===== config.mk =====
export PLATFORM = asap7
export DESIGN_NAME = fccc_lock_seq
export DESIGN_NICKNAME = d
export VERILOG_FILES = /design/src/rtl/fccc_lock_seq.sv
export SDC_FILE = /design/constraint.sdc
export NUM_CORES = 1
export LEC_CHECK = 0
export BUFFER_PORTS_ARGS = -buffer_cell BUFx2_ASAP7_75t_R
export CAP_MARGIN = 0
export CORE_MARGIN = 2.5
export CORE_UTILIZATION = 25
export CORNER = TC
export CTS_CLUSTER_SIZE = 8
export DETAILED_ROUTE_END_ITERATION = 8
export GPL_ROUTABILITY_DRIVEN = 0
export HOLD_SLACK_MARGIN = 8.0
export PLACE_DENSITY = 0.46
export SLEW_MARGIN = 15
export SYNTH_ARGS = -nofsm -noshare
export SYNTH_HDL_FRONTEND = slang
export SYNTH_SLANG_ARGS = --single-unit

===== constraint.sdc =====
# times in ps, capacitances in fF
create_clock -name CLK -period 490 [get_ports CLK]
set_clock_uncertainty 5 [all_clocks]
set_input_delay 98 -clock CLK [delete_from_list [all_inputs] [get_ports CLK]]
set_output_delay 98 -clock CLK [all_outputs]
set_load 1 [all_outputs]

===== src/rtl/fccc_lock_seq.sv =====
// Lock qualifier and staggered reset sequencer behind an FCCC: debounces LOCK,
// releases per-domain resets in order, drives per-domain clock enables and tracks lock loss.
module fccc_lock_seq #(
  parameter int NUM_CH             = 4,
  parameter int LOCK_STABLE_CYCLES = 1024,
  parameter int SEQ_GAP            = 8,
  parameter int DIV_W              = 8,
  parameter int CNT_W              = 8
) (
  input  logic                    CLK,
  input  logic                    RESET,
  input  logic                    LOCK,
  input  logic                    FORCE_RST,
  input  logic                    CLR_STATUS,
  input  logic [NUM_CH*DIV_W-1:0] DIV,
  output logic [NUM_CH-1:0]       RST_OUT,
  output logic [NUM_CH-1:0]       CE_OUT,
  output logic                    READY,
  output logic                    LOCK_LOST,
  output logic [CNT_W-1:0]        LOCK_LOSS_CNT,
  output logic [1:0]              STATE
);

  localparam int ST_W  = (LOCK_STABLE_CYCLES > 1) ? $clog2(LOCK_STABLE_CYCLES) : 1;
  localparam int GAP_W = (SEQ_GAP > 1) ? $clog2(SEQ_GAP) : 1;
  localparam int IDX_W = (NUM_CH > 1) ? $clog2(NUM_CH) : 1;
  localparam logic [ST_W-1:0]  ST_LAST  = ST_W'(LOCK_STABLE_CYCLES - 1);
  localparam logic [GAP_W-1:0] GAP_LAST = GAP_W'(SEQ_GAP - 1);
  localparam logic [IDX_W-1:0] IDX_LAST = IDX_W'(NUM_CH - 1);

  typedef enum logic [1:0] {
    WAIT_LOCK = 2'd0,
    STABLE    = 2'd1,
    SEQ       = 2'd2,
    RUN       = 2'd3
  } state_t;

  state_t             state, state_nxt;
  logic               lock_m, lock_s, force_s;
  logic [ST_W-1:0]    stable_cnt, stable_nxt;
  logic [GAP_W-1:0]   gap_cnt, gap_nxt;
  logic [IDX_W-1:0]   ch_idx, idx_nxt;
  logic [NUM_CH-1:0]  rst_nxt;
  logic               ready_nxt, lost_nxt, loss;
  logic [CNT_W-1:0]   cnt_base, cnt_nxt;
  logic [DIV_W-1:0]   div_cnt [NUM_CH];

  assign STATE = state;

  // Input stage: LOCK crosses into CLK through two flops; FORCE_RST is registered once
  always_ff @(posedge CLK) begin
    if (RESET) begin
      lock_m  <= 1'b0;
      lock_s  <= 1'b0;
      force_s <= 1'b0;
    end else begin
      lock_m  <= LOCK;
      lock_s  <= lock_m;
      force_s <= FORCE_RST;
    end
  end

  always_comb begin
    state_nxt  = state;
    stable_nxt = stable_cnt;
    gap_nxt    = gap_cnt;
    idx_nxt    = ch_idx;
    rst_nxt    = RST_OUT;
    ready_nxt  = READY;
    loss       = (state != WAIT_LOCK) && !lock_s;

    case (state)
      WAIT_LOCK: begin
        rst_nxt = '1;
        if (lock_s && !force_s) begin
          state_nxt  = STABLE;
          stable_nxt = '0;
        end
      end
      STABLE: begin
        if (stable_cnt == ST_LAST) begin
          rst_nxt[0] = 1'b0;
          gap_nxt    = '0;
          idx_nxt    = IDX_W'(1);
          if (NUM_CH == 1) begin
            state_nxt = RUN;
            ready_nxt = 1'b1;
          end else begin
            state_nxt = SEQ;
          end
        end else begin
          stable_nxt = stable_cnt + 1'b1;
        end
      end
      SEQ: begin
        if (gap_cnt == GAP_LAST) begin
          gap_nxt         = '0;
          rst_nxt[ch_idx] = 1'b0;
          idx_nxt         = ch_idx + 1'b1;
          if (ch_idx == IDX_LAST) begin
            state_nxt = RUN;
            ready_nxt = 1'b1;
          end
        end else begin
          gap_nxt = gap_cnt + 1'b1;
        end
      end
      RUN: ;
      default: state_nxt = WAIT_LOCK;
    endcase

    // Lock loss and software reset both collapse every domain back into reset
    if (loss || force_s) begin
      state_nxt  = WAIT_LOCK;
      rst_nxt    = '1;
      ready_nxt  = 1'b0;
      stable_nxt = '0;
      gap_nxt    = '0;
    end

    // Clear is applied first so a coincident loss event still lands as count 1
    cnt_base = CLR_STATUS ? '0 : LOCK_LOSS_CNT;
    lost_nxt = CLR_STATUS ? 1'b0 : LOCK_LOST;
    cnt_nxt  = cnt_base;
    if (loss) begin
      lost_nxt = 1'b1;
      if (cnt_base != '1) cnt_nxt = cnt_base + 1'b1;
    end
  end

  // Sequencer state and status registers
  always_ff @(posedge CLK) begin
    if (RESET) begin
      state         <= WAIT_LOCK;
      stable_cnt    <= '0;
      gap_cnt       <= '0;
      ch_idx        <= '0;
      RST_OUT       <= '1;
      READY         <= 1'b0;
      LOCK_LOST     <= 1'b0;
      LOCK_LOSS_CNT <= '0;
    end else begin
      state         <= state_nxt;
      stable_cnt    <= stable_nxt;
      gap_cnt       <= gap_nxt;
      ch_idx        <= idx_nxt;
      RST_OUT       <= rst_nxt;
      READY         <= ready_nxt;
      LOCK_LOST     <= lost_nxt;
      LOCK_LOSS_CNT <= cnt_nxt;
    end
  end

  // Clock-enable dividers run off the next reset value so DIV=0 enables on the release edge
  always_ff @(posedge CLK) begin
    if (RESET) begin
      CE_OUT <= '0;
      for (int k = 0; k < NUM_CH; k++) div_cnt[k] <= '0;
    end else begin
      for (int k = 0; k < NUM_CH; k++) begin
        if (rst_nxt[k]) begin
          div_cnt[k] <= '0;
          CE_OUT[k]  <= 1'b0;
        end else if (div_cnt[k] >= DIV[k*DIV_W +: DIV_W]) begin
          div_cnt[k] <= '0;
          CE_OUT[k]  <= 1'b1;
        end else begin
          div_cnt[k] <= div_cnt[k] + 1'b1;
          CE_OUT[k]  <= 1'b0;
        end
      end
    end
  end

endmodule


===== asap7_excerpts/config.mk =====
# Excerpt of asap7/config.mk
# A value set with ?= is a default, which the design's own settings replace.
export DONT_USE_CELLS          = *x1p*_ASAP7* *xp*_ASAP7*
export DONT_USE_CELLS          += SDF* ICG*
export IO_PLACER_H             ?= M4
export IO_PLACER_V             ?= M5
export PLACE_DENSITY ?= 0.60
export MIN_ROUTING_LAYER       ?= M2
export MIN_CLK_ROUTING_LAYER   ?= M4
export MAX_ROUTING_LAYER       ?= M7

===== asap7_excerpts/tech.lef =====
# Excerpt of asap7/lef/asap7_tech_1x_201209.lef
LAYER M2
  TYPE ROUTING ;
  DIRECTION HORIZONTAL ;
  WIDTH 0.018 ;
  PITCH 0.045 0.036 ;
END M2
LAYER M3
  TYPE ROUTING ;
  DIRECTION VERTICAL ;
  PITCH 0.036 ;
  WIDTH 0.018 ;
END M3
LAYER M4
  TYPE ROUTING ;
  DIRECTION HORIZONTAL ;
  PITCH 0.048 ;
  WIDTH 0.024 ;
END M4
LAYER M5
  TYPE ROUTING ;
  DIRECTION VERTICAL ;
  PITCH 0.048 ;
  WIDTH 0.024 ;
END M5
LAYER M6
  TYPE ROUTING ;
  DIRECTION HORIZONTAL ;
  PITCH 0.064 ;
  WIDTH 0.032 ;
END M6
LAYER M7
  TYPE ROUTING ;
  DIRECTION VERTICAL ;
  PITCH 0.064 ;
  WIDTH 0.032 ;
  TYPE ROUTING ;
  DIRECTION VERTICAL ;
END M7
# Excerpt of asap7/lef/asap7sc7p5t_28_R_1x_220121a.lef
SITE asap7sc7p5t
  CLASS CORE ;
  SIZE 0.054 BY 0.270 ;
END asap7sc7p5t

===== asap7_excerpts/setRC.tcl =====
# Excerpt of asap7/setRC.tcl
# kohm/um and fF/um, for estimates until the routed wires are extracted.
set_layer_rc -layer M2 -resistance 4.62311E-02 -capacitance 1.84542E-01
set_layer_rc -layer M3 -resistance 3.63251E-02 -capacitance 1.53955E-01
set_layer_rc -layer M4 -resistance 2.03083E-02 -capacitance 1.89434E-01
set_layer_rc -layer M5 -resistance 1.93005E-02 -capacitance 1.71593E-01
set_layer_rc -layer M6 -resistance 1.18619E-02 -capacitance 1.76146E-01
set_layer_rc -layer M7 -resistance 1.25311E-02 -capacitance 1.47030E-01
set_wire_rc -signal -resistance 3.23151E-02 -capacitance 1.73323E-01
set_wire_rc -clock -resistance 5.13971E-02 -capacitance 1.44549E-01

===== asap7_excerpts/cells.lib =====
/* Excerpt of the cell library that the flow read, with its values unchanged. It holds, for a
   selection of cell families, the type with the most instances after synthesis of run 1. It also
   covers part of the worst setup path after layout of run 1. Delay tables are given for some arcs
   of that path, cut to the rows and columns near its slews and loads. Of an arc's conditions, only
   those that set its delay on the path are kept. The other tables are samples, cut to their first
   index points. All files have the units and conditions of the first. Everything else is left out.
   */
/* asap7/lib/NLDM/asap7sc7p5t_AO_RVT_TT_nldm_211120.lib.gz */
library (asap7sc7p5t_AO_RVT_TT_nldm_211120) {
  delay_model : table_lookup;
  capacitive_load_unit (1,ff);
  leakage_power_unit : "1pW";
  time_unit : "1ps";
  voltage_unit : "1V";
  nom_temperature : 25;
  nom_voltage : 0.7;
  operating_conditions (PVT_0P7V_25C) {
    process : 1;
    temperature : 25;
    voltage : 0.7;
  }
  lu_table_template (delay_template_7x7_x1) {
    variable_1 : input_net_transition;
    variable_2 : total_output_net_capacitance;
  }
  cell (AO32x1_ASAP7_75t_R) {
    area : 0.11664;
    pin (Y) {
      direction : output;
      function : "(A1 * A2 * A3) + (B1 * B2)";
      max_capacitance : 46.08;
      timing () {
        related_pin : "B1";
        timing_sense : positive_unate;
        timing_type : combinational;
        when : "(A1 * A2 * !A3 * B2)";
        cell_rise (delay_template_7x7_x1) {
          index_1 ("10, 20");
          index_2 ("0.72, 1.44, 2.88");
          values ( \
            "24.3975, 28.3548, 35.023", \
            "27.4928, 31.416, 38.1013" \
          );
        }
      }
    }
    pin (A1) {
      direction : input;
      capacitance : 0.502399;
    }
    pin (A2) {
      direction : input;
      capacitance : 0.416872;
    }
    pin (A3) {
      direction : input;
      capacitance : 0.465327;
    }
    pin (B1) {
      direction : input;
      capacitance : 0.443051;
    }
    pin (B2) {
      direction : input;
      capacitance : 0.401133;
    }
  }
}
/* asap7/lib/NLDM/asap7sc7p5t_INVBUF_RVT_TT_nldm_220122.lib.gz */
library (asap7sc7p5t_INVBUF_RVT_TT_nldm_211120) {
  cell (INVx1_ASAP7_75t_R) {
    area : 0.04374;
    leakage_power () {
      value : 51.1588;
    }
    pin (Y) {
      direction : output;
      function : "!A";
      max_capacitance : 46.08;
    }
    pin (A) {
      direction : input;
      capacitance : 0.619928;
    }
  }
}
/* asap7/lib/NLDM/asap7sc7p5t_OA_RVT_TT_nldm_211120.lib.gz */
library (asap7sc7p5t_OA_RVT_TT_nldm_211120) {
  cell (OA21x2_ASAP7_75t_R) {
    area : 0.10206;
    leakage_power () {
      value : 177.822;
    }
    pin (Y) {
      direction : output;
      function : "(A1 * B) + (A2 * B)";
      max_capacitance : 92.16;
    }
    pin (A1) {
      direction : input;
      capacitance : 0.554684;
    }
    pin (A2) {
      direction : input;
      capacitance : 0.584891;
    }
    pin (B) {
      direction : input;
      capacitance : 0.572654;
    }
  }
}
/* asap7/lib/NLDM/asap7sc7p5t_SEQ_RVT_TT_nldm_220123.lib */
library (asap7sc7p5t_SEQ_RVT_TT_nldm_220123) {
  lu_table_template (delay_template_7x7) {
    variable_1 : input_net_transition;
    variable_2 : total_output_net_capacitance;
  }
  power_lut_template (passive_power_template_7x1) {
    variable_1 : input_transition_time;
  }
  cell (DFFHQNx1_ASAP7_75t_R) {
    area : 0.2916;
    leakage_power () {
      value : 229.737;
    }
    pin (QN) {
      direction : output;
      function : "IQN";
      max_capacitance : 46.08;
      timing () {
        related_pin : "CLK";
        timing_sense : non_unate;
        timing_type : rising_edge;
        cell_rise (delay_template_7x7) {
          index_1 ("20, 40, 80");
          index_2 ("2.88, 5.76, 11.52, 23.04");
          values ( \
            "64.6866, 77.9935, 101.628, 147.28", \
            "70.0953, 83.3979, 107.046, 152.682", \
            "77.5282, 90.8352, 114.478, 160.117" \
          );
        }
      }
    }
    pin (CLK) {
      direction : input;
      capacitance : 0.474736;
      internal_power () {
        when : "(!D * !QN)";
        fall_power (passive_power_template_7x1) {
          index_1 ("5, 10, 20");
          values ( \
            "0.573837, 0.570405, 0.564506" \
          );
        }
      }
    }
    pin (D) {
      direction : input;
      capacitance : 0.558822;
    }
    ff (IQN,IQNN) {
      clocked_on : "CLK";
      next_state : "!D";
    }
  }
}
/* asap7/lib/NLDM/asap7sc7p5t_SIMPLE_RVT_TT_nldm_211120.lib.gz */
library (asap7sc7p5t_SIMPLE_RVT_TT_nldm_211120) {
  lu_table_template (delay_template_7x7_x1) {
    variable_1 : input_net_transition;
    variable_2 : total_output_net_capacitance;
  }
  cell (AND3x1_ASAP7_75t_R) {
    area : 0.08748;
    leakage_power () {
      value : 100.76;
    }
    pin (Y) {
      direction : output;
      function : "(A * B * C)";
      max_capacitance : 46.08;
      timing () {
        related_pin : "C";
        timing_sense : positive_unate;
        timing_type : combinational;
        cell_rise (delay_template_7x7_x1) {
          index_1 ("40, 80");
          index_2 ("11.52, 23.04, 46.08");
          values ( \
            "74.0579, 119.489, 210.214", \
            "79.0223, 124.483, 215.224" \
          );
        }
      }
    }
    pin (A) {
      direction : input;
      capacitance : 0.589755;
    }
    pin (B) {
      direction : input;
      capacitance : 0.553015;
    }
    pin (C) {
      direction : input;
      capacitance : 0.55229;
    }
  }
  cell (AND5x1_ASAP7_75t_R) {
    area : 0.11664;
    pin (Y) {
      direction : output;
      function : "(A * B * C * D * E)";
      max_capacitance : 368.64;
      timing () {
        related_pin : "D";
        timing_sense : positive_unate;
        timing_type : combinational;
        cell_rise (delay_template_7x7_x1) {
          index_1 ("80, 160");
          index_2 ("5.76, 11.52");
          values ( \
            "71.088, 94.7693", \
            "78.4799, 102.29" \
          );
        }
      }
    }
    pin (A) {
      direction : input;
      capacitance : 0.515454;
    }
    pin (B) {
      direction : input;
      capacitance : 0.467662;
    }
    pin (C) {
      direction : input;
      capacitance : 0.466734;
    }
    pin (D) {
      direction : input;
      capacitance : 0.468173;
    }
    pin (E) {
      direction : input;
      capacitance : 0.505024;
    }
  }
  cell (NAND2x1_ASAP7_75t_R) {
    area : 0.08748;
    pin (Y) {
      direction : output;
      function : "(!A) + (!B)";
      max_capacitance : 46.08;
      timing () {
        related_pin : "B";
        timing_sense : negative_unate;
        timing_type : combinational;
        cell_rise (delay_template_7x7_x1) {
          index_1 ("40, 80");
          index_2 ("2.88, 5.76");
          values ( \
            "29.8862, 41.8162", \
            "40.686, 55.8825" \
          );
        }
        cell_fall (delay_template_7x7_x1) {
          index_1 ("80, 160");
          index_2 ("2.88, 5.76, 11.52");
          values ( \
            "30.0204, 43.0511, 62.8081", \
            "38.4652, 56.308, 82.4591" \
          );
        }
      }
    }
    pin (A) {
      direction : input;
      capacitance : 0.990183;
    }
    pin (B) {
      direction : input;
      capacitance : 0.990331;
    }
  }
  cell (OR3x1_ASAP7_75t_R) {
    area : 0.08748;
    leakage_power () {
      value : 98.7865;
    }
    pin (Y) {
      direction : output;
      function : "(A) + (B) + (C)";
      max_capacitance : 46.08;
    }
    pin (A) {
      direction : input;
      capacitance : 0.591509;
    }
    pin (B) {
      direction : input;
      capacitance : 0.553062;
    }
    pin (C) {
      direction : input;
      capacitance : 0.553348;
    }
  }
}

* After elaboration in Yosys (flattened, before gate mapping) *
Memory sizes are Yosys's and may differ from the RTL's.
Index checks and enable logic that the tools add are counted.

word-level totals
  word-level logic and storage cells = 154
  memories kept = 1
  bits of input ports = 37
  bits in writable memories = 32
  register bits = 38
  bits in latches = 0
  ROM bits = 0
  output and inout port bits = 20

memory list
  memory   words  bits a word  read ports  clocked after memory_dff  write ports  RTL line  text
  div_cnt  4      8            4           0                         4            46        logic [DIV_W-1:0] div_cnt [NUM_CH];

cells by class
  shift operators = 0
  multiply operators = 0
  $lt $le $gt $ge = 6
  reductions and logical operators = 18
  bitwise operators = 14
  multiplexer cells = 84
  divide/modulo/power cells = 0
  $add $sub $neg = 8
  equality and inequality tests = 11

operator list
  kind                                                              number
  8-bit two-way mux                                                 15
  1-bit two-way mux                                                 50
  8-bit by 1-bit adder with 8-bit output (second input constant)    5
  8-bit greater-or-equal comparator                                 4
  10-bit two-way mux                                                2
  10-bit one-hot mux with 2 select lines                            1
  2-bit two-way mux                                                 6
  1-bit bitwise OR                                                  12
  3-bit one-hot mux with 2 select lines                             2
  10-bit by 1-bit adder with 10-bit output (second input constant)  1
  10-bit == test (second input constant)                            1
  2-bit inequality test (second input constant)                     5
  3-bit AND reduction                                               3
  4-bit two-way mux                                                 2
  8-bit inequality test (second input constant)                     1
  2-bit nonzero test                                                4
  3-bit two-way mux                                                 2
  2-bit one-hot mux with 3 select lines                             1
  5-bit AND reduction                                               1
  4-bit bitwise AND                                                 1
  2-bit == test (second input constant)                             2
  4-bit inverter                                                    1
  2-bit one-hot mux with 2 select lines                             1
  3-bit by 1-bit adder with 3-bit output (second input constant)    1
  other kinds (14)                                                  17

* Longest topological paths before layout *
Gate-level depths: netlist of run 1.

  depth after elaboration = 15
  depth in mapped cells = 8
  gate-level depth less buffers = 5

* Worst setup path before layout of run 1 *
No wires, ideal clock.

  path type = input to register
  start point = input port RESET
  end point = register stable_cnt[4]
  path buffers = 4
  stages on the path = 7
  required time = 464.9 ps
  library setup time = 20.1 ps
  arrival = 277.6 ps
  setup slack = 187.3 ps
  path through = BUFx6f INVx1 BUFx2 AND3x1 BUFx2 BUFx3 AND3x2

between the ends
  word-level cells in the longest chain between the ends = 1

RTL lines
  element                       RTL line  text
  start: declaration            11        input logic RESET,
  2-bit OR reduction (no line)  -
  end signal: assignment        144       stable_cnt <= stable_nxt;
  end: declaration              40        logic [ST_W-1:0] stable_cnt, stable_nxt;

Every way passes these cells.
A chain may end at the register's enable or synchronous reset.

* Worst setup path after layout of run 1 *
  start point = register state[0] (netlist: STATE[0])
  end point = register stable_cnt[8]

between the ends
  word-level cells in the longest chain between the ends = 4
  elaborated cells on any way between the ends = 11
  classes of those cells = eq/ne (3); mux (1); reduce/logical (7)

RTL lines
  element                                                      RTL line  text
  start: declaration                                           38        state_t state, state_nxt;
  start signal: assignment                                     143       state <= state_nxt;
  branches (longest 4 deep; another with 3-bit AND reduction)  -

Parallel ways; which one is timed is not known.

* The excerpt's cells in the synthesized netlist of run 1 *
cells by type
  cell type                      number  total area (µm²)
  DFFHQNx1                       70      20.412
  INVx1                          42      1.837
  AND3x1                         28      2.449
  OR3x1                          25      2.187
  OA21x2                         18      1.837
  NAND2x1                        14      1.225
  AO32x1                         7       0.816
  AND5x1                         5       0.583
  types not in the excerpt (27)  190     22.205
  all cells                      399     53.552

* Slew, load and delay along the final worst setup path of run 1 *
Extracted parasitics: loads include the wires, and delays are computed at the effective capacitance, not at the whole load.

start of the path
  path type = register to register
  clock arrival at the launching flip-flop = 64.2 ps

arc by arc
  cell type  arc      edges       wire delay to the input (ps)  slew at the input (ps)  fanout  load capacitance (fF)  arc delay (ps)  output arrival (ps)
  DFFHQNx1   CLK->QN  rise->rise  0.0                           24.8                    14      10.68                  99.1            163.3
  NAND2x1    B->Y     rise->fall  0.4                           106.4                   6       4.22                   39.3            202.9
  NAND2x1    B->Y     fall->rise  0.7                           52.1                    5       3.88                   37.5            241.1
  AND3x1     C->Y     rise->rise  0.2                           48.2                    22      14.92                  85.6            326.9
  AND5x1     D->Y     rise->rise  2.8                           144.3                   1       0.56                   55.5            385.2
  AO32x1     B1->Y    rise->rise  0.0                           16.8                    1       0.67                   26.2            411.4

end of the path
  arrival = 411.5 ps
  required time = 536.8 ps
  setup slack = 125.4 ps

==> results.ini, run 1 <==
[outcome]
status = finished, final reports clean

[routing]
num_vias = 3634
via_per_inst = 6.409
drt-initial-drc-count = 86
drt_pre_antenna_iters = 4
drcViolationCount = 0
wirelength_mm = 1.059
drtAntennaViolNets = 0
routedWlPerCell_um = 1.868

[pwr]
ir_drop_mv = 1.686
power_density_nw_per_um2 = 5735
power.share.combinational_pct = 6.8
swShare_pct = 22.74
p_switching_uw = 81.30
p_int_uw = 276.1
power_uw = 357.5
pwr-share-seq_pct = 48.0
power_frac_clock_pct = 45.2
p_leak_nw = 57.14

[worst_setup_path]
cp_slowest_cell = DFFHQNx1
crit_required_ps = 537
crit_buf_inv = 0
cp_cell_sequence = NAND2x1 -> NAND2x1 -> AND3x1 -> AND5x1 -> AO32x1
r2r_slack_ps = 125
arrival_ps = 411
path_class = reg2reg
crit_path_max_incr_delay_ps = 99
crit_path_end_kind = flip-flop
crit_family = simple AND/OR/NAND/NOR gates
crit_path_start_kind = flip-flop
crit_top_cell = NAND2x1
cp_max_fo = 22

[timing]
rsz0062_at_grt = no
fmax_ghz = 2.742
slew_headroom_pct = 54.61
min_period_ps = 364.6
fin_crit_sh_pct = 74.42
slew_violations = 0
finalSetupViolations = 0
tightest_slew_ps = 145.3
hold_violations = 0
setup_ws_ps = 125.4
finalSetupTns_ps = 0

[floorplanning]
core_area_um2 = 208.6
die-area_um2 = 385.5
start_util_pct = 25.67
io_pins = 57
fp.dieW_um = 19.64
rows = 53
die_h_um = 19.64

[clock_network]
clkLatencyLatePin_ps = 64
cts_tree = done
cts-root-buf = BUFx4
postCtsResizedCells = 0
clk_pin_slew_ps = 25
numCtsBuffers = 9
cts_max_level = 3
postCtsSetupRepairBufs = 0
clock_path_buffers = 2
cts.sinks = 70
cts_hold_buf = 0

[yosys]
synth_fa_ha_area_share_pct = 1.225
synth.distinct_cells = 35
yosysWarnings = 1
syn_area_per_cell_um2 = 0.1342
synth_xor_area_share_pct = 7.487
syn_inst = 399
synth_comb_area_leader = simple AND/OR/NAND/NOR gates
async_flop_share_pct = 0
synthSimpleGateAreaFrac_pct = 30.22
synth-seq-cells = 70
ys.flop_type = DFFHQNx1
syn_area_um2 = 53.55
synth-seq-area-share_pct = 38.12
synth-compound-area-share_pct = 17.72
synth_fp_nets = 436

[layout]
area_growth_pct = 16.39
layout_common_cells = 70 x DFFHQNx1, 56 x BUFx2, 42 x INVx1
nets = 493
finalNonFillerCells = 567
fill_cells = 947
n_antenna_cell = 0
final_layout_size_suffix_gt1_share_pct = 41.00
final_common_cell = DFFHQNx1

[placed_design]
pre_cts_ws_ps = 113.3
dp.cells = 551
port_buffers = 56
dpl.hpwl_um = 822.2

[global_route]
first_global_vias = 3405
grt_start_max_net_pins = 23
gr-usage-all-layers_pct = 3.349
grt-ovfl-total = 0
grt_pass1_wl_mm = 1.666

[flow_run]
max_cap_violations = 0

[hold_path]
hold_path_class = reg2reg

[sequential cells by signal, summed over array words and instances (netlist names), 2 cells and up]
name,flops
gap_cnt,3
div_cnt,32
CE_OUT,4
LOCK_LOSS_CNT,8
STATE,2
RST_OUT,4
stable_cnt,10
ch_idx,2
[worst register-to-register path, stage by stage, from the launching register on]
cell	delay, ps
DFFHQNx1	99
NAND2x1	40
NAND2x1	38
AND3x1	86
AND5x1	58
AO32x1	26
[logic make-up (layout without fill, tap and decap cells)]
group	Yosys count	in the layout
DFF	70	70
xor gates and xnor gates	25	25
adders and majority gates	5	5
AOI/OAI and AO/OA	80	80
and+or+nand+nor	166	166
buffers and inverters	53	115
[metrics by stage]
| stage | util [%] | area (um^2) | hold slack [ps] |
|---|---|---|---|
| 6_report | 29.87 | 62.33 | 41.56 |
| 5_1_grt | 29.87 | 62.33 | 39.45 |
| 4_1_cts | 29.87 | 62.33 | 41.55 |
| 3_5_place_dp | 28.67 | 59.82 | 44.18 |
| 3_3_place_gp | 28.67 | 59.82 | 44.40 |
| 2_1_floorplan | - | 53.55 | 43.10 |
[area by class of cell]
class,count,area [um^2],share of cell area (%)
timing repair buffer,56,4.082,6.550
clock buffer,13,2.202,3.532
inverter,43,1.895,3.041
clock inverter,3,0.3062,0.4912
tap,106,3.091,4.959
multi-input combinational,276,30.34,48.68
sequential,70,20.41,32.75
[worst paths after layout]
check,cells past startpoint,start,end
worst max register to register,5,STATE[0]$_SDFFE_PP0P_,stable_cnt[8]$_SDFFE_PP0P_
worst max-delay path,5,STATE[0]$_SDFFE_PP0P_,stable_cnt[8]$_SDFFE_PP0P_
worst min register to register,1,lock_m$_SDFF_PP0_,lock_s$_SDFF_PP0_
worst min-delay path,1,lock_m$_SDFF_PP0_,lock_s$_SDFF_PP0_
[per-layer routing]
metal / vias up / track usage (%) / wire length [um]
M7: - / 0 / 0
M6: 0 / 0 / 0
M5: 0 / 1.643 / 68
M4: 43 / 2.084 / 93
M3: 117 / 5.734 / 447
M2: 1949 / 7.119 / 449
M1: 1525 / - / -
[power groups by stage]
stage / Clock [mW] / Sequential (mW) / Combinational [mW]
2_1_floorplan: 0 / 0.178 / 0.0181
3_3_place_gp: 0 / 0.179 / 0.0244
3_5_place_dp: 0 / 0.179 / 0.0245
4_1_cts: 0.166 / 0.172 / 0.0247
5_1_grt: 0.171 / 0.172 / 0.0259
6_report: 0.162 / 0.172 / 0.0244
[cells in the mapped netlist (all sizes together) (2+ instances only)]
library cell	instances	area (um^2)
XOR2	13	2.085
AND5	5	0.5832
OR2	15	1.312
OAI21	12	1.400
NAND2	14	1.225
AO21	10	0.8748
OR3	25	2.187
BUF	10	0.9040
OA21	18	1.837
AND3	33	3.368
NOR2	15	1.312
AND4	14	1.429
XNOR2	12	1.925
OA22	7	1.021
DFFHQN	70	20.41
AOI211	2	0.3499
AO211	2	0.4666
AO22	7	0.9185
MAJ	5	0.6561
OR4	8	0.8165
AND2	28	2.683
AOI21	4	0.4666
INV	43	1.895
NOR3	3	0.4811
AO32	7	0.8165
OR5	4	0.4666
OA211	10	1.166
NAND3	2	0.3208
No activity file was read; power rests on OpenSTA's default activity.
==> inputs of run 2 (changes only) <==
--- a/config.mk
+++ b/config.mk
@@ -5,6 +5,7 @@
 export SDC_FILE = /design/constraint.sdc
 export NUM_CORES = 1
 export LEC_CHECK = 0
+export ABC_AREA = 1
 export BUFFER_PORTS_ARGS = -buffer_cell BUFx2_ASAP7_75t_R
 export CAP_MARGIN = 0
 export CORE_MARGIN = 2.5
@@ -14,7 +15,7 @@
 export DETAILED_ROUTE_END_ITERATION = 8
 export GPL_ROUTABILITY_DRIVEN = 0
 export HOLD_SLACK_MARGIN = 8.0
-export PLACE_DENSITY = 0.46
+export PLACE_DENSITY = 0.47
 export SLEW_MARGIN = 15
 export SYNTH_ARGS = -nofsm -noshare
 export SYNTH_HDL_FRONTEND = slang
==> constraint.sdc (replaced) <==
# times in ps, capacitances in fF
create_clock -name CLK -period 310 [get_ports CLK]
set_clock_uncertainty 5 [all_clocks]
set_input_delay 62 -clock CLK [delete_from_list [all_inputs] [get_ports CLK]]
set_output_delay 62 -clock CLK [all_outputs]
set_load 1 [all_outputs]
==> run 2 against run 1 <==
Core utilization decreased by 0.33 points. Synthesized cell count is 16% higher. First-iteration DRC count is 74% lower. Total power is 58% higher. Die area rose by 7.1%. Global-route usage decreased by 0.071 points. Register-to-register slack got worse by 100 ps. Cell count increased by 15%. Final area up 9.5%. Sequential power rose by 63%. Clock power grew 22%. Fmax rose by 28%.
==> results.ini, run 2 <==
[timing]
fmax_ghz = 3.511  ; was 2.742 GHz
slew_violations = 0  ; unchanged
rsz0062_at_grt = no  ; unchanged
finalSetupTns_ps = 0  ; unchanged
tightest_slew_ps = 92.55  ; was 145.3 ps
fin_crit_sh_pct = 91.88  ; was 74.42%
min_period_ps = 284.8  ; was 364.6 ps
slew_headroom_pct = 71.08  ; was 54.61%
hold_violations = 0  ; unchanged
finalSetupViolations = 0  ; unchanged
fin_hold_ws_ps = 13.64  ; was 41.56 ps

[yosys]
ys.flop_type = DFFHQNx1  ; unchanged
yosysTopAreaCell = DFFHQNx1  ; unchanged
yosysMostFrequentCell = NOR2x1  ; was DFFHQNx1
synth-seq-area-share_pct = 34.77  ; was 38.12%
synth_top_area_share_pct = 34.77  ; was 38.12%
synth.distinct_cells = 32  ; was 35
async_flop_share_pct = 0  ; unchanged
yosysWarnings = 1  ; unchanged
syn_area_um2 = 58.70  ; was 53.55 um^2
synth_fp_nets = 501  ; was 436
synth_area_leaders = DFFHQNx1 35%, NOR2x1 12%, NAND2x1 8.2%  ; was DFFHQNx1 38%, AND3x1 4.6%, OR3x1 4.1%
syn_inst = 464  ; was 399
synth-seq-cells = 70  ; unchanged
synth_top_cells_by_count = 82 x NOR2x1, 70 x DFFHQNx1, 62 x INVx1, 55 x NAND2x1, 29 x AOI21x1  ; was 70 x DFFHQNx1, 42 x INVx1, 28 x AND3x1, 25 x OR3x1, 24 x AND2x2
syn_area_per_cell_um2 = 0.1265  ; was 0.1342 um^2

[clock_network]
clock_path_buffers = 2  ; unchanged
numCtsBuffers = 9  ; unchanged
cts_tree = done  ; unchanged
clkLatencyLatePin_ps = 64  ; about the same
cts.sinks = 70  ; unchanged
postCtsResizedCells = 0  ; unchanged
cts-root-buf = BUFx4  ; unchanged
clk_pin_slew_ps = 22  ; was 25 ps
cts_hold_buf = 0  ; unchanged
cts_max_level = 3  ; unchanged
postCtsSetupRepairBufs = 0  ; unchanged

[layout]
regMostFlops = div_cnt  ; unchanged
multi_input_area_um2 = 34.67  ; was 30.34 um^2
reg_top3 = div_cnt x32, stable_cnt x10, LOCK_LOSS_CNT x8  ; unchanged
fill_cells = 1095  ; was 947
final_layout_size_suffix_gt1_share_pct = 31.48  ; was 41.00%
seqCellArea_um2 = 20.41  ; unchanged
layout_common_cells = 82 x NOR2x1, 70 x DFFHQNx1, 62 x INVx1  ; was 70 x DFFHQNx1, 56 x BUFx2, 42 x INVx1
area_growth_pct = 16.29  ; was 16.39%
final_common_cell = NOR2x1  ; was DFFHQNx1
largest_reg_flops = 32  ; unchanged
nets = 573  ; was 493
n_antenna_cell = 0  ; unchanged

[global_route]
grt_pass1_wl_mm = 1.719  ; was 1.666 mm
grt_start_max_net_pins = 12  ; was 23
first_global_vias = 3616  ; was 3,405
grt-ovfl-total = 0  ; unchanged
gr-usage-all-layers_pct = 3.278  ; was 3.349%

[routing]
wirelength_m2_um = 438  ; was 449 um
via_per_inst = 5.686  ; was 6.409
wirelength_mm = 1.074  ; was 1.059 mm
wl_m4_um = 89  ; was 93 um
drt-initial-drc-count = 22  ; was 86
drt_pre_antenna_iters = 2  ; was 4
routedWlPerCell_um = 1.647  ; was 1.868 um
num_vias = 3707  ; was 3,634
drtAntennaViolNets = 0  ; unchanged
wl_m3_um = 483  ; was 447 um
drcViolationCount = 0  ; unchanged

[placed_design]
dpl.hpwl_um = 881  ; was 822.2 um
port_buffers = 56  ; unchanged

[worst_setup_path]
cp_cell_sequence = NOR2x2 -> NAND2x2 -> NOR2x1 -> AOI21x1 -> NOR2x2 -> INVx1 -> OAI21x1 -> AOI21x1  ; was NAND2x1 -> NAND2x1 -> AND3x1 -> AND5x1 -> AO32x1
rr_worst_depth = 8  ; was 5
path_class = reg2reg  ; unchanged
crit_buf_inv = 1  ; was 0
arrival_ps = 329  ; was 411 ps
crit_path_end_kind = flip-flop  ; unchanged
cp_max_fo = 5  ; was 22
cp_num_cells = 8  ; was 5
cp_slowest_cell = DFFHQNx1  ; unchanged
crit_family = simple AND/OR/NAND/NOR gates  ; unchanged
crit_required_ps = 355  ; was 537 ps
crit_path_max_incr_delay_ps = 71  ; was 99 ps
crit_path_start_kind = flip-flop  ; unchanged

[hold_path]
worstHoldPathCells = 2  ; was 1
hold_path_class = in2reg  ; was reg2reg

[floorplanning]
die-area_um2 = 413.0  ; was 385.5 um^2
io_pins = 57  ; unchanged
die_h_um = 20.32  ; was 19.64 um
fp.dieW_um = 20.32  ; was 19.64 um
core_area_um2 = 231.1  ; was 208.6 um^2
rows = 56  ; was 53
start_util_pct = 25.40  ; was 25.67%

[pwr]
power_density_nw_per_um2 = 8289  ; was 5735 nW/um^2
ir_drop_mv = 3.307  ; was 1.686 mV
p_leak_nw = 59.64  ; was 57.14 nW

[outcome]
status = finished, final reports clean  ; unchanged

[flow_run]
max_cap_violations = 0  ; unchanged

==> run 2: cell count changes after synthesis, moves of 10 or more <==
cell / change
AND3x1: -14
AND4x1: -12
AOI21x1: +25
INVx1: +20
NAND2x1: +41
NOR2x1: +67
OA211x2: -10
OR3x1: -21
XOR2x2: +11
==> run 2: per-stage QoR <==
step	setup WS (ps)	total power [mW]	area (um^2)	utilization, %	cells
after detailed placement	24.35	0.3799	66.46	28.76	637
final	25.17	0.5658	68.26	29.54	652
after global placement	27.06	0.3790	66.46	28.76	637
after global routing	13.45	0.5856	68.26	29.54	652
after floorplan	17.58	0.3539	58.70	-	464
after CTS	24.70	0.5733	68.26	29.54	652
==> run 2: routing by layer <==
metal  track usage, %  part of all wire (%)  vias to the layer above
M3              6.012                    45                      107
M5              1.684                   5.9                        0
M7                  0                     0                        -
M4              1.594                   8.3                       43
M6                  0                     0                        0
M1                  -                     -                     1606
M2              6.851                    41                     1951
==> run 2: path summary, 6_finish.rpt <==
kind / to / slack (ps) / start
worst max-delay path: ch_idx[0]$_SDFFE_PP0P_ / 25 / stable_cnt[0]$_SDFFE_PP0P_
worst min-delay path: lock_m$_SDFF_PP0_ / 14 / LOCK
worst max register to register: ch_idx[0]$_SDFFE_PP0P_ / 25 / stable_cnt[0]$_SDFFE_PP0P_
worst min register to register: lock_s$_SDFF_PP0_ / 44 / lock_m$_SDFF_PP0_
==> run 2: report_power, final <==
part | internal, mW | switching (mW)
Sequential | 0.273 | 0.00651
Combinational | 0.0342 | 0.0535
Clock | 0.102 | 0.0967
Total | 0.409 | 0.157
==> run 2: worst reg2reg max path, stage by stage, from the launching register on <==
cell and delay [ps]:
DFFHQNx1 71, NOR2x2 31, NAND2x2 24, NOR2x1 20, AOI21x1 36, NOR2x2 30
INVx1 27, OAI21x1 15, AOI21x1 14
==> run 2: cell families (layout without fill, tap and decap cells) <==
| group | after synthesis | after routing | share of synthesized area [%] |
|---|---|---|---|
| flip-flops | 70 | 70 | 34.77 |
| XOR/XNOR | 33 | 33 | 9.016 |
| adder cells (fa/ha/maj) | 3 | 3 | 0.6706 |
| buffers and inverters | 73 | 149 | 6.160 |
| AND/OR/NAND/NOR | 201 | 201 | 32.89 |
| AO/OA/AOI/OAI | 84 | 84 | 16.49 |
==> run 2: area by class of cell <==
class                      instances  share of cell area [%]
tap                              112                   4.784
sequential                        70                   29.90
clock buffer                      13                   2.435
inverter                          68                   4.613
clock inverter                     2                  0.2136
multi-input combinational        321                   50.79
timing repair buffer              66                   7.262
==> inputs of run 3 (changes only) <==
--- a/config.mk
+++ b/config.mk
@@ -9,13 +9,15 @@
 export BUFFER_PORTS_ARGS = -buffer_cell BUFx2_ASAP7_75t_R
 export CAP_MARGIN = 0
 export CORE_MARGIN = 2.5
-export CORE_UTILIZATION = 25
+export CORE_UTILIZATION = 54
 export CORNER = TC
+export CTS_BUF_LIST = BUFx4_ASAP7_75t_R BUFx8_ASAP7_75t_R
 export CTS_CLUSTER_SIZE = 8
 export DETAILED_ROUTE_END_ITERATION = 8
 export GPL_ROUTABILITY_DRIVEN = 0
+export GPL_TIMING_DRIVEN = 0
 export HOLD_SLACK_MARGIN = 8.0
-export PLACE_DENSITY = 0.47
+export PLACE_DENSITY = 0.82
 export SLEW_MARGIN = 15
 export SYNTH_ARGS = -nofsm -noshare
 export SYNTH_HDL_FRONTEND = slang
==> run 3 against run 2 <==
Sequential share of layout area grew 0.71 points. Global-route usage grew 1.9 points. Clock-buffer cell count shrank 1. Wire length shrank 8.6%. Cell count shrank 6.6%. Critical endpoint unchanged. Clock power shrank 9%. First-iteration DRC count grew 55%. Final area shrank 2.3%. Flip-flop and latch count is the same. Fmax shrank 5.5%. Core utilization grew 35 points. Largest cell class unchanged. Via count grew 1.5%.
==> results.ini, run 3 (same netlist as run 2, synthesis figures left out) <==
[pwr]
ir_drop_mv = 3.780  ; was 3.307 mV
power.share.combinational_pct = 16.2  ; was 15.5%
power_frac_clock_pct = 33.1  ; was 35.0%
power_density_nw_per_um2 = 8188  ; was 8289 nW/um^2
pwr-share-seq_pct = 50.8  ; was 49.5%
swShare_pct = 27.92  ; was 27.69%
p_switching_uw = 152.5  ; was 156.7 uW
p_int_uw = 393.5  ; was 409.1 uW
p_leak_nw = 58.98  ; was 59.64 nW

[layout]
n_antenna_cell = 0  ; unchanged
area_growth_pct = 13.61  ; was 16.29%
regMostFlops = div_cnt  ; unchanged
final_common_cell = NOR2x1  ; unchanged
reg_top3 = div_cnt x32, stable_cnt x10, LOCK_LOSS_CNT x8  ; unchanged
largest_reg_flops = 32  ; unchanged
layout_common_cells = 82 x NOR2x1, 70 x DFFHQNx1, 62 x INVx1  ; unchanged
final_area_um2 = 66.69  ; was 68.26 um^2
nets = 568  ; was 573
final_layout_size_suffix_gt1_share_pct = 31.03  ; was 31.48%
final_core_util_pct = 64.39  ; was 29.54%
fill_cells = 542  ; was 1,095

[worst_setup_path]
cp_max_fo = 5  ; unchanged
crit_path_end_kind = flip-flop  ; unchanged
arrival_ps = 345  ; was 329 ps
path_class = reg2reg  ; unchanged
r2r_slack_ps = 8  ; was 25 ps
rr_endpoint = ch_idx[0]$_SDFFE_PP0P_  ; unchanged
rr_worst_depth = 8  ; unchanged
rr_startpoint = stable_cnt[0]$_SDFFE_PP0P_  ; unchanged
crit_path_start_kind = flip-flop  ; unchanged
worstSetupStartpoint = stable_cnt[0]$_SDFFE_PP0P_  ; unchanged
critPathCapture = ch_idx[0]$_SDFFE_PP0P_  ; unchanged
crit_required_ps = 354  ; was 355 ps

[routing]
drtAntennaViolNets = 0  ; unchanged
drt-initial-drc-count = 34  ; was 22
wirelength_um = 982  ; was 1.074 mm
num_vias = 3761  ; was 3,707
drcViolationCount = 0  ; unchanged
via_per_inst = 6.176  ; was 5.686
drt_pre_antenna_iters = 2  ; unchanged
routedWlPerCell_um = 1.612  ; was 1.647 um

[clock_network]
clkLatencyLatePin_ps = 63  ; was 64 ps
cts-root-buf = BUFx4  ; unchanged
numCtsBuffers = 9  ; unchanged
clock_path_buffers = 2  ; unchanged
cts.sinks = 70  ; unchanged
clk_pin_slew_ps = 22  ; about the same
cts_max_level = 3  ; unchanged
cts_tree = done  ; unchanged

[outcome]
status = finished, final reports clean  ; unchanged

[floorplanning]
fp.dieW_um = 15.43  ; was 20.32 um
die_h_um = 15.43  ; was 20.32 um
start_util_pct = 56.67  ; was 25.40%
die-area_um2 = 238.0  ; was 413.0 um^2
io_pins = 57  ; unchanged
core_area_um2 = 103.6  ; was 231.1 um^2
rows = 37  ; was 56

[flow_run]
max_cap_violations = 0  ; unchanged

[timing]
slew_headroom_pct = 71.64  ; was 71.08%
min_period_ps = 301.5  ; was 284.8 ps
slew_violations = 0  ; unchanged
tightest_slew_ps = 90.76  ; was 92.55 ps
fin_crit_sh_pct = 97.26  ; was 91.88%
rsz0062_at_grt = yes  ; was no
hold_violations = 0  ; unchanged
fmax_ghz = 3.317  ; was 3.511 GHz
finalSetupViolations = 0  ; unchanged

[global_route]
first_global_vias = 3657  ; was 3,616
grt_pass1_wl_mm = 1.642  ; was 1.719 mm
grt_start_max_net_pins = 12  ; unchanged
grt-ovfl-total = 0  ; unchanged
gr-usage-all-layers_pct = 5.144  ; was 3.278%

[placed_design]
port_buffers = 54  ; was 56
placed_area_um2 = 64.79  ; was 66.46 um^2
dpl.hpwl_um = 794.7  ; was 881 um

[hold_path]
hold_path_class = in2reg  ; unchanged

-- run 3: layout make-up --
type,count,area [um^2],area share [%]
Timing Repair Buffer,56,4.112,6.165
Clock inverter,3,0.2187,0.3279
Tap cell,74,2.158,3.236
Inverter,68,3.149,4.722
Sequential cell,70,20.41,30.61
Buffer,5,0.4666,0.6996
Multi-Input combinational cell,321,34.73,52.08
Clock buffer,12,1.443,2.164
-- run 3: worst max-delay path, stage by stage (launching register included) --
cell and delay, ps:
DFFHQNx1 70, NOR2x2 30, NAND2x2 24, NOR2x1 28, AOI21x1 41, NOR2x2 31
INVx1 26, OAI21x1 15, AOI21x1 14
-- run 3: power by group through the flow --
stage | clock network (mW) | logic (mW) | registers [mW]
floorplan | 0 | 0.0657 | 0.288
CTS | 0.183 | 0.0871 | 0.277
global placement | 0 | 0.0849 | 0.288
finish | 0.181 | 0.0883 | 0.277
detailed placement | 0 | 0.0857 | 0.288
global route | 0.190 | 0.0920 | 0.277
-- run 3: worst min-delay path by stage --
stage                             end              start  cells after the start  slack (ps)
2_1_floorplan       lock_s$_SDFF_PP0_  lock_m$_SDFF_PP0_                      1          44
3_5_place_dp        lock_s$_SDFF_PP0_  lock_m$_SDFF_PP0_                      1          44
4_1_cts        ch_idx[0]$_SDFFE_PP0P_              RESET                      2          10
5_1_grt        LOCK_LOST$_SDFFE_PP0P_              RESET                      2           9
3_3_place_gp        lock_s$_SDFF_PP0_  lock_m$_SDFF_PP0_                      1          44
6_report       LOCK_LOST$_SDFFE_PP0P_              RESET                      2          12
-- run 3: metrics by stage --
step / instances / total power, mW / setup WS, ps / hold slack, ps / TNS [ps]
6_report: 609 / 0.5461 / 8.496 / 11.91 / 0
5_1_grt: 609 / 0.5595 / -0.5969 / 9.015 / -0.5969
3_5_place_dp: 592 / 0.3742 / -10.18 / 44.38 / -42.04
3_3_place_gp: 592 / 0.3734 / -6.424 / 44.41 / -21.45
2_1_floorplan: 464 / 0.3539 / 17.58 / 43.52 / 0
4_1_cts: 608 / 0.5469 / 10.26 / 10.21 / 0
-- run 3: metal layers --
metal	track usage, %	share of wire, %	routed length (um)
M2	10.27	39	382
M3	10.34	49	481
M4	2.152	7.6	75
M5	2.255	4.4	43
M6	0	0	0
M7	0	0	0
-- run 3: timing repair --
item                                   in CTS  in global routing
endpoints found under the hold margin       0                  0
setup endpoints to repair                  13                  3
hold buffers                                0                  0
resized for setup                           0                  1
pin swaps                                   1                  1
setup buffers                               1                  1
